### src/rtl/store_subword_unit.sv
// Store-side byte/halfword lane placement for a word-only memory port.
// Sub-word stores are done as read-modify-write; word stores skip the read.
module store_subword_unit #(
    parameter int ADDR_WIDTH = 32,
    parameter int BIG_ENDIAN = 0
) (
    input  logic                  clk,
    input  logic                  rst_n,
    input  logic                  req_valid,
    output logic                  req_ready,
    input  logic [ADDR_WIDTH-1:0] req_addr,
    input  logic [31:0]           req_data,
    input  logic [1:0]            req_size,
    output logic                  done,
    output logic                  err,
    output logic [ADDR_WIDTH-1:0] mem_addr,
    output logic                  mem_rd,
    output logic                  mem_wr,
    output logic [31:0]           mem_wdata,
    input  logic [31:0]           mem_rdata,
    input  logic                  mem_ack
);

    typedef enum logic [1:0] {IDLE, READ, WRITE, DONE} state_t;

    state_t      state;
    state_t      state_next;
    logic        reject;
    logic        accept;
    logic [1:0]  cap_off;
    logic [15:0] cap_data;
    logic        cap_half;

    // Replace only the addressed lane(s) of the word read back from memory.
    function automatic logic [31:0] merge(input logic [31:0] old, input logic [15:0] data,
                                          input logic half, input logic [1:0] off);
        logic [31:0] word;
        logic [1:0]  lane;
        logic        hsel;
        word = old;
        if (half) begin
            hsel = (BIG_ENDIAN != 0) ? ~off[1] : off[1];
            if (hsel) word[31:16] = data;
            else      word[15:0]  = data;
        end else begin
            lane = (BIG_ENDIAN != 0) ? (2'd3 - off) : off;
            word[8*lane +: 8] = data[7:0];
        end
        return word;
    endfunction

    assign accept = (state == IDLE) && req_valid;

    always_ff @(posedge clk or negedge rst_n) begin
        if (!rst_n) state <= IDLE;
        else        state <= state_next;
    end

    always_comb begin
        state_next = state;
        reject     = 1'b0;
        case (state)
            IDLE: begin
                if (req_valid) begin
                    case (req_size)
                        2'b00: state_next = READ;
                        2'b01: begin
                            if (req_addr[0]) begin
                                state_next = DONE;
                                reject     = 1'b1;
                            end else begin
                                state_next = READ;
                            end
                        end
                        2'b10: begin
                            if (req_addr[1:0] != 2'b00) begin
                                state_next = DONE;
                                reject     = 1'b1;
                            end else begin
                                state_next = WRITE;
                            end
                        end
                        default: begin
                            state_next = DONE;
                            reject     = 1'b1;
                        end
                    endcase
                end
            end
            READ:    if (mem_ack) state_next = WRITE;
            WRITE:   if (mem_ack) state_next = DONE;
            DONE:    state_next = IDLE;
            default: state_next = IDLE;
        endcase
    end

    // Strobes and handshake outputs are registered copies of the next state.
    always_ff @(posedge clk or negedge rst_n) begin
        if (!rst_n) begin
            req_ready <= 1'b1;
            done      <= 1'b0;
            err       <= 1'b0;
            mem_rd    <= 1'b0;
            mem_wr    <= 1'b0;
            mem_addr  <= '0;
            mem_wdata <= '0;
            cap_off   <= '0;
            cap_data  <= '0;
            cap_half  <= 1'b0;
        end else begin
            req_ready <= (state_next == IDLE);
            mem_rd    <= (state_next == READ);
            mem_wr    <= (state_next == WRITE);
            done      <= (state_next == DONE);
            err       <= reject;
            if (accept) begin
                mem_addr <= {req_addr[ADDR_WIDTH-1:2], 2'b00};
                cap_off  <= req_addr[1:0];
                cap_data <= req_data[15:0];
                cap_half <= req_size[0];
                if (state_next == WRITE) mem_wdata <= req_data;
            end
            if (state == READ && mem_ack)
                mem_wdata <= merge(mem_rdata, cap_data, cap_half, cap_off);
        end
    end

endmodule

### config.mk
export PLATFORM = asap7
export DESIGN_NAME = store_subword_unit
export DESIGN_NICKNAME = d
export VERILOG_FILES = /design/src/rtl/store_subword_unit.sv
export SDC_FILE = /design/constraint.sdc
export NUM_CORES = 1
export LEC_CHECK = 0
export ABC_AREA = 1
export BUFFER_PORTS_ARGS = -buffer_cell BUFx4_ASAP7_75t_R
export CAP_MARGIN = 30
export CORE_UTILIZATION = 55
export CORNER = BC
export CTS_CLUSTER_SIZE = 24
export DETAILED_ROUTE_END_ITERATION = 10
export PLACE_DENSITY = 0.83
export SYNTH_ARGS = -nofsm -noshare
export SYNTH_HDL_FRONTEND = slang
export SYNTH_SLANG_ARGS = --single-unit
### constraint.sdc
# times in ps, capacitances in fF
create_clock -name clk -period 230 [get_ports clk]
set_input_delay 46 -clock clk [delete_from_list [all_inputs] [get_ports clk]]
set_output_delay 46 -clock clk [all_outputs]
set_load 3 [all_outputs]
### asap7_excerpts/config.mk
# Some lines of asap7/config.mk
# The design's config.mk overrides what is set with ?=.
export DONT_USE_CELLS          = *x1p*_ASAP7* *xp*_ASAP7*
export DONT_USE_CELLS          += SDF* ICG*
export IO_PLACER_H             ?= M4
export IO_PLACER_V             ?= M5
export PLACE_DENSITY ?= 0.60
export MIN_ROUTING_LAYER       ?= M2
export MIN_CLK_ROUTING_LAYER   ?= M4
export MAX_ROUTING_LAYER       ?= M7
### asap7_excerpts/tech.lef
# Some lines of asap7/lef/asap7_tech_1x_201209.lef
LAYER M1
  TYPE ROUTING ;
  DIRECTION VERTICAL ;
  PITCH 0.036 ;
  WIDTH 0.018 ;
END M1
LAYER M2
  TYPE ROUTING ;
  DIRECTION HORIZONTAL ;
  WIDTH 0.018 ;
  PITCH 0.045 0.036 ;
END M2
LAYER M3
  TYPE ROUTING ;
  DIRECTION VERTICAL ;
  PITCH 0.036 ;
  WIDTH 0.018 ;
END M3
LAYER M4
  TYPE ROUTING ;
  DIRECTION HORIZONTAL ;
  PITCH 0.048 ;
  WIDTH 0.024 ;
END M4
LAYER M5
  TYPE ROUTING ;
  DIRECTION VERTICAL ;
  PITCH 0.048 ;
  WIDTH 0.024 ;
END M5
LAYER M6
  TYPE ROUTING ;
  DIRECTION HORIZONTAL ;
  PITCH 0.064 ;
  WIDTH 0.032 ;
END M6
LAYER M7
  TYPE ROUTING ;
  DIRECTION VERTICAL ;
  PITCH 0.064 ;
  WIDTH 0.032 ;
  TYPE ROUTING ;
  DIRECTION VERTICAL ;
END M7
# Some lines of asap7/lef/asap7sc7p5t_28_R_1x_220121a.lef
SITE asap7sc7p5t
  CLASS CORE ;
  SIZE 0.054 BY 0.270 ;
END asap7sc7p5t
### asap7_excerpts/setRC.tcl
# Some lines of asap7/setRC.tcl
# Resistance in kohm and capacitance in fF, per um of wire. Final timing uses extracted values instead.
set_layer_rc -layer M2 -resistance 4.62311E-02 -capacitance 1.84542E-01
set_layer_rc -layer M3 -resistance 3.63251E-02 -capacitance 1.53955E-01
set_layer_rc -layer M4 -resistance 2.03083E-02 -capacitance 1.89434E-01
set_layer_rc -layer M5 -resistance 1.93005E-02 -capacitance 1.71593E-01
set_layer_rc -layer M6 -resistance 1.18619E-02 -capacitance 1.76146E-01
set_layer_rc -layer M7 -resistance 1.25311E-02 -capacitance 1.47030E-01
set_wire_rc -signal -resistance 3.23151E-02 -capacitance 1.73323E-01
set_wire_rc -clock -resistance 5.13971E-02 -capacitance 1.44549E-01
### asap7_excerpts/cells.lib
/* Excerpt of the cell library that the flow read, with its values unchanged. Cells: for some kinds
   of gate, the type with the most total area after synthesis (run 1). It also covers part of the
   worst setup path after layout (run 1). Some of that path's arcs have their delay table, with only
   the index points near the path's slews and loads. Of an arc's conditions, only those that set its
   delay on the path are kept. All files have the units and conditions of the first. Everything else
   is left out. */
/* asap7/lib/NLDM/asap7sc7p5t_AO_RVT_FF_nldm_211120.lib.gz */
library (asap7sc7p5t_AO_RVT_FF_nldm_211120) {
  delay_model : table_lookup;
  capacitive_load_unit (1,ff);
  leakage_power_unit : "1pW";
  time_unit : "1ps";
  voltage_unit : "1V";
  nom_temperature : 0;
  nom_voltage : 0.77;
  operating_conditions (PVT_0P77V_0C) {
    process : 1;
    temperature : 0;
    voltage : 0.77;
  }
  lu_table_template (delay_template_7x7_x1) {
    variable_1 : input_net_transition;
    variable_2 : total_output_net_capacitance;
  }
  cell (AO21x1_ASAP7_75t_R) {
    area : 0.08748;
    leakage_power () {
      value : 82.0151;
    }
    pin (Y) {
      direction : output;
      function : "(A1 * A2) + (B)";
      timing () {
        related_pin : "B";
        timing_sense : positive_unate;
        timing_type : combinational;
        when : "(!A1 * A2)";
        cell_rise (delay_template_7x7_x1) {
          index_1 ("20, 40, 80");
          index_2 ("0.72, 1.44, 2.88");
          values ( \
            "13.9533, 16.1035, 20.0729", \
            "16.7949, 18.9545, 22.9151", \
            "20.3276, 22.5761, 26.5879" \
          );
        }
      }
    }
    pin (A1) {
      direction : input;
      capacitance : 0.620008;
    }
    pin (A2) {
      direction : input;
      capacitance : 0.634173;
    }
    pin (B) {
      direction : input;
      capacitance : 0.634463;
    }
  }
}
/* asap7/lib/NLDM/asap7sc7p5t_OA_RVT_FF_nldm_211120.lib.gz */
library (asap7sc7p5t_OA_RVT_FF_nldm_211120) {
  cell (OAI21x1_ASAP7_75t_R) {
    area : 0.11664;
    leakage_power () {
      value : 91.5746;
    }
    pin (Y) {
      direction : output;
      function : "(!A1 * !A2) + (!B)";
    }
    pin (A1) {
      direction : input;
      capacitance : 1.23921;
    }
    pin (A2) {
      direction : input;
      capacitance : 1.07892;
    }
    pin (B) {
      direction : input;
      capacitance : 1.37889;
    }
  }
}
/* asap7/lib/NLDM/asap7sc7p5t_SIMPLE_RVT_FF_nldm_211120.lib.gz */
library (asap7sc7p5t_SIMPLE_RVT_FF_nldm_250407) {
  lu_table_template (delay_template_7x7) {
    variable_1 : input_net_transition;
    variable_2 : total_output_net_capacitance;
  }
  cell (NAND2x1_ASAP7_75t_R) {
    area : 0.08748;
    cell_leakage_power : 73.0228;
    leakage_power () {
      value : 73.0228;
    }
    pin (Y) {
      direction : output;
      function : "(!A) + (!B)";
      timing () {
        related_pin : "A";
        timing_sense : negative_unate;
        timing_type : combinational;
        cell_rise (delay_template_7x7) {
          index_1 ("10, 20");
          index_2 ("1.44, 2.88");
          values ( \
            "11.4082, 15.3268", \
            "14.6909, 18.764" \
          );
        }
      }
    }
    pin (A) {
      direction : input;
      capacitance : 1.07898;
    }
    pin (B) {
      direction : input;
      capacitance : 1.08055;
    }
  }
  cell (NOR2x1_ASAP7_75t_R) {
    area : 0.08748;
    pin (Y) {
      direction : output;
      function : "(!A * !B)";
      timing () {
        related_pin : "B";
        timing_sense : negative_unate;
        timing_type : combinational;
        cell_rise (delay_template_7x7) {
          index_1 ("40, 80, 160");
          index_2 ("0.72, 1.44");
          values ( \
            "11.4874, 15.1058", \
            "14.5919, 19.3293", \
            "18.7822, 24.9336" \
          );
        }
      }
    }
    pin (A) {
      direction : input;
      capacitance : 1.08944;
    }
    pin (B) {
      direction : input;
      capacitance : 1.10419;
    }
  }
}
/* asap7/lib/NLDM/asap7sc7p5t_SEQ_RVT_FF_nldm_220123.lib */
library (asap7sc7p5t_SEQ_RVT_FF_nldm_220123) {
  lu_table_template (delay_template_7x7) {
    variable_1 : input_net_transition;
    variable_2 : total_output_net_capacitance;
  }
  cell (DFFASRHQNx1_ASAP7_75t_R) {
    area : 0.37908;
    leakage_power () {
      value : 190.671;
    }
    pin (QN) {
      direction : output;
      function : "IQN";
      timing () {
        related_pin : "CLK";
        timing_sense : non_unate;
        timing_type : rising_edge;
        cell_fall (delay_template_7x7) {
          index_1 ("10, 20, 40");
          index_2 ("2.88, 5.76, 11.52");
          values ( \
            "48.2945, 57.9249, 73.4601", \
            "51.0991, 60.73, 76.2625", \
            "55.2367, 64.8754, 80.4174" \
          );
        }
      }
    }
    pin (CLK) {
      direction : input;
      capacitance : 0.503152;
    }
    pin (D) {
      direction : input;
      capacitance : 0.623429;
    }
    pin (RESETN) {
      direction : input;
      capacitance : 0.802909;
    }
    pin (SETN) {
      direction : input;
      capacitance : 1.16446;
    }
    ff (IQN,IQNN) {
      clear : "!SETN";
      clocked_on : "CLK";
      next_state : "!D";
      preset : "!RESETN";
    }
  }
}
* Use of the excerpt's cells after synthesis (run 1)
** Cells by type
- DFFASRHQNx1 :: number 88, area of all instances 33.359 sq um
- NAND2x1 :: number 98, area of all instances 8.573 sq um
- OAI21x1 :: number 66, area of all instances 7.698 sq um
- AO21x1 :: number 81, area of all instances 7.086 sq um
- NOR2x1 :: number 74, area of all instances 6.474 sq um
- other types (19) :: number 303, area of all instances 24.859 sq um
- all cells :: number 710, area of all instances 88.049 sq um

* Worst setup path after layout (run 1), arc by arc
Loads are pin plus wire capacitance. Wire resistance can move a delay away from a plain table lookup.
** Launch
- Kind :: reg2reg
- Clock arrival at the launching flip-flop :: 49.5 ps
** Arcs
- DFFASRHQNx1 :: pins CLK -> QN, edge in and out rise -> fall, wire delay to the input 0.0 ps, input slew 22.0 ps, fanout 4, output load 5.20 fF, arc delay 59.1 ps
- BUFx3 :: pins A -> Y, edge in and out fall -> fall, wire delay to the input 0.2 ps, input slew 39.6 ps, fanout 3, output load 3.29 fF, arc delay 23.3 ps
- NAND2x1 :: pins A -> Y, edge in and out fall -> rise, wire delay to the input 0.6 ps, input slew 10.5 ps, fanout 1, output load 2.31 fF, arc delay 13.9 ps
- NOR2x2 :: pins B -> Y, edge in and out rise -> fall, wire delay to the input 0.2 ps, input slew 19.2 ps, fanout 2, output load 4.23 fF, arc delay 13.2 ps
- BUFx24 :: pins A -> Y, edge in and out fall -> fall, wire delay to the input 0.3 ps, input slew 18.7 ps, fanout 96, output load 94.21 fF, arc delay 26.1 ps
- NOR2x1 :: pins B -> Y, edge in and out fall -> rise, wire delay to the input 48.3 ps, input slew 152.8 ps, fanout 1, output load 0.71 fF, arc delay 18.3 ps
- AO21x1 :: pins B -> Y, edge in and out rise -> rise, wire delay to the input 0.1 ps, input slew 26.8 ps, fanout 1, output load 0.94 fF, arc delay 15.5 ps
** End of the path
- Arrival time :: 268.7 ps
- Required time :: 267.4 ps
- Setup slack :: -1.2 ps

==> results.yml, run 1 <==
power_and_ir_drop:
  peakVddDrop_uv: 10700
  leakagePower_uw: 0.0567
  p_per_area_nw_per_um2: 37600
timing:
  min_period_ps: 231
  grt_setup_unrepaired: "no"
  slew_viol_final: 0
  fin_skew_ps: 3.61
  finalHoldViolations: 0
  fmax_ghz: 4.32
  finalSetupViolCount: 6
  worst_pin_slew_ps: 155
  setup_ws_ps: -1.24
  period_share: 1.01
  slew_headroom: 0.516
grt:
  grt_max_degree: 97
  grt_pass1_wl_um: 3190
  grt_pass1_vias: 6606
  grt_overflow: 0
  grt_usage: 0.116
cells_and_area:
  antenna_cells: 0
  fin_nets: 1052
  syn2layout_area_growth_pct: 28.2
  layout_commonest_cell: "BUFx4"
  final_cell_count_no_fill: 1047
  drive_above_1_share: 0.298
  final_cell_mix: "BUFx4, INVx1, NAND2x1, DFFASRHQNx1, TIEHIx1"
yosys:
  synth_area_sq_um: 88.0
  avgSynthCellArea_sq_um: 0.124
  ys_seq_area_frac: 0.379
  synth-seq-cells: 88
  ys_types: 24
  ys.warnings.count: 1
  synth-async-reset-ratio: 1.00
  synth_cells: 710
  ys.flop_type: "DFFASRHQNx1"
detailed_routing:
  viasPerCell: 6.47
  drc: 0
  drt_iter0_markers: 166
  vias: 6776
  wl_um: 1980
  wire_per_inst_um: 1.89
  ant_nets: 0
  firstDrtPassIters: 3
floorplanning:
  dieArea_sq_um: 215
  core_sq_um: 156
  start_util: 0.563
  die_w_um: 14.7
  io_pins: 171
  die_h_um: 14.7
  rows: 46
cts:
  cts_tree: "done"
  htreeDepth: 3
  clk_pin_slew_ps: 23
  clockRootBuffer: "BUFx4"
  clk_path_buf_depth: 2
  numCtsBuffers: 9
  insertion_delay_ps: 50
  cts_sinks: 88
  cts-resized-gates: 0
place:
  numPortBuffers: 168
  globalplace.congestion: 0.593
  preCtsSetupSlack_ps: 8.88
  place_hpwl_um: 1530
  placed_cells: 1028
outcome:
  outcome: "finished with violations"
  violations: "negative setup slack"
worst_setup_path:
  crit_fanout: 96
  endpoint_kind: "flop"
  cp_data_required_time_ps: 267
  worstSetupPathType: "reg2reg"
  critPathLaunchType: "flop"
  cp.arrival_ps: 269
run:
  maxCapViolCount: 0
hold_path:
  hp-class: "in2reg"
-- timing repair --
| item | in CTS | in global routing |
|---|---|---|
| setup buffers | 0 | 2 |
| endpoints found under the setup margin | 0 | 22 |
| endpoints found under the hold margin | 0 | 2 |
| hold buffers | 0 | 1 |
-- final cells by class --
class	instances	area, sq um
Clock buffer	10	1.15
Clock inverter	6	1.28
Fill cell	837	43.4
Inverter	102	4.53
Multi-Input combinational cell	466	45.9
Sequential cell	88	33.4
Tap cell	92	2.68
Tie cell	90	3.94
Timing Repair Buffer	193	20.0
-- sequential cells by signal, summed over array words and instances (netlist names) --
signal and cells:
cap_data 16, mem_addr 30, state 2, req_ready 1, cap_off 2, mem_wr 1
mem_wdata 32, cap_half 1, done 1, mem_rd 1, err 1
-- per-layer routing --
metal | share of wire | track usage | wire length (um) | vias to the layer above
M2 | 0.32 | 0.241 | 640 | 3558
M1 | - | - | - | 2630
M3 | 0.51 | 0.243 | 1010 | 486
M5 | 0.049 | 0.0438 | 97 | 0
M7 | 0 | 0 | 0 | -
M6 | 0 | 0 | 0 | 0
M4 | 0.12 | 0.0415 | 231 | 102
-- path summary, 6_finish.rpt --
check                                  start             to  slack, ps  cells after the start
worst max-delay path                state[1]   cap_data[14]         -1                      6
worst min-delay path            req_addr[18]   mem_addr[18]         11                      2
worst max register to register      state[1]   cap_data[14]         -1                      6
worst min register to register  mem_wdata[9]   mem_wdata[9]         46                      3
max in group asynchronous              rst_n  mem_wdata[14]        156                      3
min in group asynchronous              rst_n         mem_wr         12                      2
-- cells in the mapped netlist (2+ instances only) --
cell,instances,share of area
INVx1,100,0.050
AOI21x1,57,0.076
NOR2x1,74,0.074
OAI21x1,66,0.087
BUFx2,43,0.036
AND2x2,17,0.017
NAND3x2,2,0.0066
BUFx6f,4,0.0066
BUFx4f,3,0.0040
AND3x1,16,0.016
OA21x2,42,0.049
NAND2x1,98,0.097
DFFASRHQNx1,88,0.38
BUFx3,2,0.0020
OR2x2,8,0.0079
NAND2x2,2,0.0033
AO21x1,81,0.080
-- power by group --
group          total, uW  leakage, uW  switching [uW]  internal (uW)
logic               2710       0.0452            1520           1190
clock network        385      0.00149             236            149
registers           1150      0.00998             203            945
total               4240       0.0567            1950           2290
-- cell families after synthesis --
family,Yosys count,share of synthesized area
buf+inv,154,0.0997
flops,88,0.379
compound gates,246,0.292
simple gates,220,0.228
other cells,2,0.000994
-- worst max-delay path, stage by stage (launching register included) --
cell and delay (ps):
DFFASRHQNx1 59, BUFx3 23, NAND2x1 14, NOR2x2 13
BUFx24 26, NOR2x1 18, AO21x1 16
-- stage by stage --
| step | total power [uW] | util | hold WS (ps) | setup TNS, ps | cell area (sq um) |
|---|---|---|---|---|---|
| 6_report | 4240 | 0.722 | 10.6 | -4.53 | 113 |
| 5_1_grt | 4390 | 0.722 | 6.83 | 0 | 113 |
| 4_1_cts | 4230 | 0.721 | 3.41 | 0 | 113 |
| 3_5_place_dp | 3850 | 0.705 | 45.7 | 0 | 110 |
| 3_3_place_gp | 3820 | 0.705 | 45.3 | 0 | 110 |
| 2_1_floorplan | 3250 | - | 20.2 | 0 | 91.9 |
Power figures use the tool's default switching activity.
==> inputs of run 2 (changes only) <==
CTS_CLUSTER_DIAMETER = 8   (was unset)
HOLD_SLACK_MARGIN = 12.0   (was unset)
==> run 2 against run 1 <==
Largest power group unchanged. Count of clock-buffer cells in the layout is the same. Cell area is 3.0% higher. Sequential power about the same. Via count is 4.5% higher. Total power is 0.75% higher. Critical path type unchanged. Clock power barely moved. Worst setup slack worse by 11 ps. Wire length rose by 4.0%. Worst hold slack improved by 5.1 ps. The flow still finishes with violations (negative setup slack). Largest cell class unchanged. Non-clock buffer count grew 47. Flip-flop and latch count unchanged.
==> results.yml, run 2 (synthesis gave the netlist of run 1 again) <==
cts:
  htreeDepth: 3
  numCtsBuffers: 9
  clockRootBuffer: "BUFx4"
  cts_tree: "done"
  cts_sinks: 88
  cts-resized-gates: 0
  clk_pin_slew_ps: 22
  insertion_delay_ps: 50
  clk_path_buf_depth: 2
detailed_routing:
  viasPerCell: 6.47
  wl_um: 2060
  firstDrtPassIters: 4
  ant_nets: 0
  vias: 7080
  drt_iter0_markers: 160
  route.m4.wl_um: 242
  wl_m3_um: 1080
  drt-m2-wl_um: 648
  drc: 0
  wire_per_inst_um: 1.88
cells_and_area:
  final_cell_mix: "BUFx4, INVx1, NAND2x1, DFFASRHQNx1, TIEHIx1"
  layout_commonest_cell: "BUFx4"
  largest_reg_flops: 32
  top_regs: "mem_wdata: 32 flops, mem_addr: 30 flops, cap_data: 16 flops"
  antenna_cells: 0
  regMostFlops: "mem_wdata"
  final_cell_count_no_fill: 1094
  fin_nets: 1099
  syn2layout_area_growth_pct: 32.1
  drive_above_1_share: 0.331
  fill_cells: 783
floorplanning:
  rows: 46
  dieArea_sq_um: 215
  io_pins: 171
  start_util: 0.563
  die_h_um: 14.7
  core_sq_um: 156
  die_w_um: 14.7
place:
  globalplace.congestion: 0.593
  placed_cells: 1028
  numPortBuffers: 168
  place_hpwl_um: 1530
grt:
  grt_pass1_vias: 6856
  grt_pass1_wl_um: 3310
  grt_overflow: 0
  grt_usage: 0.121
  grt_max_degree: 97
power_and_ir_drop:
  p_per_area_nw_per_um2: 36800
  peakVddDrop_uv: 10400
  finalPower_uw: 4270
  leakagePower_uw: 0.0587
timing:
  slew_headroom: 0.411
  grt_setup_unrepaired: "no"
  finalHoldViolations: 0
  min_period_ps: 242
  period_share: 1.05
  setup_ws_ps: -11.9
  slew_viol_final: 0
  finalSetupViolCount: 21
  fmax_ghz: 4.13
  fin_skew_ps: 3.91
  worst_pin_slew_ps: 189
worst_setup_path:
  crit_fanout: 96
  cp_data_required_time_ps: 266
  cp.arrival_ps: 278
  worstSetupPathType: "reg2reg"
  critPathLaunchType: "flop"
  endpoint_kind: "flop"
outcome:
  outcome: "finished with violations"
  violations: "negative setup slack"
run:
  maxCapViolCount: 0
hold_path:
  hp-class: "in2reg"
## run 2: timing repair
| item | in CTS | in global routing |
|---|---|---|
| endpoints found under the hold margin | 43 | 7 |
| hold buffers | 42 | 6 |
| endpoints found under the setup margin | 0 | 22 |
| setup buffers | 0 | 2 |
## run 2: final cells by class
class / instances / area (sq um) / area share
Clock inverter: 6 / 1.28 / 0.0110
Tap cell: 92 / 2.68 / 0.0231
Timing Repair Buffer: 240 / 23.4 / 0.202
Multi-Input combinational cell: 466 / 45.9 / 0.395
Sequential cell: 88 / 33.4 / 0.287
Clock buffer: 10 / 1.15 / 0.00991
Inverter: 102 / 4.53 / 0.0390
Tie cell: 90 / 3.94 / 0.0339
## run 2: power by group
group	internal, uW	switching (uW)
Clock	149	236
Combinational	1210	1530
Sequential	944	205
Total	2310	1970
## run 2: per-stage QoR
step	area, sq um	utilization	setup WS, ps	TNS [ps]	hold WS (ps)
2_1_floorplan	91.9	-	30.2	0	20.2
3_3_place_gp	110	0.705	14.6	0	45.3
3_5_place_dp	110	0.705	8.88	0	45.7
4_1_cts	116	0.740	4.98	0	12.1
5_1_grt	116	0.744	4.68	0	12.1
6_report	116	0.744	-11.9	-129	15.7
## run 2: path summary, 6_finish.rpt
kind	start	endpoint	slack, ps	cells past startpoint
worst min register to register	mem_wdata[9]	mem_wdata[9]	46	3
worst max-delay path	state[1]	cap_data[8]	-12	6
max in group asynchronous	rst_n	mem_wdata[14]	142	4
worst min-delay path	req_addr[0]	cap_off[0]	16	2
min in group asynchronous	rst_n	mem_wr	24	3
worst max register to register	state[1]	cap_data[8]	-12	6
## run 2: worst max-delay path, stage by stage, from the launching register on
cell	delay, ps
DFFASRHQNx1	59
BUFx3	23
NAND2x1	14
NOR2x2	13
BUFx24	25
NOR2x1	21
AO21x1	15
## run 2: routing by layer
layer | track usage | part of all wire | vias up
M6 | 0 | 0 | 0
M1 | - | - | 2724
M5 | 0.0425 | 0.042 | 2
M4 | 0.0393 | 0.12 | 99
M2 | 0.247 | 0.31 | 3738
M3 | 0.260 | 0.52 | 517
M7 | 0 | 0 | -
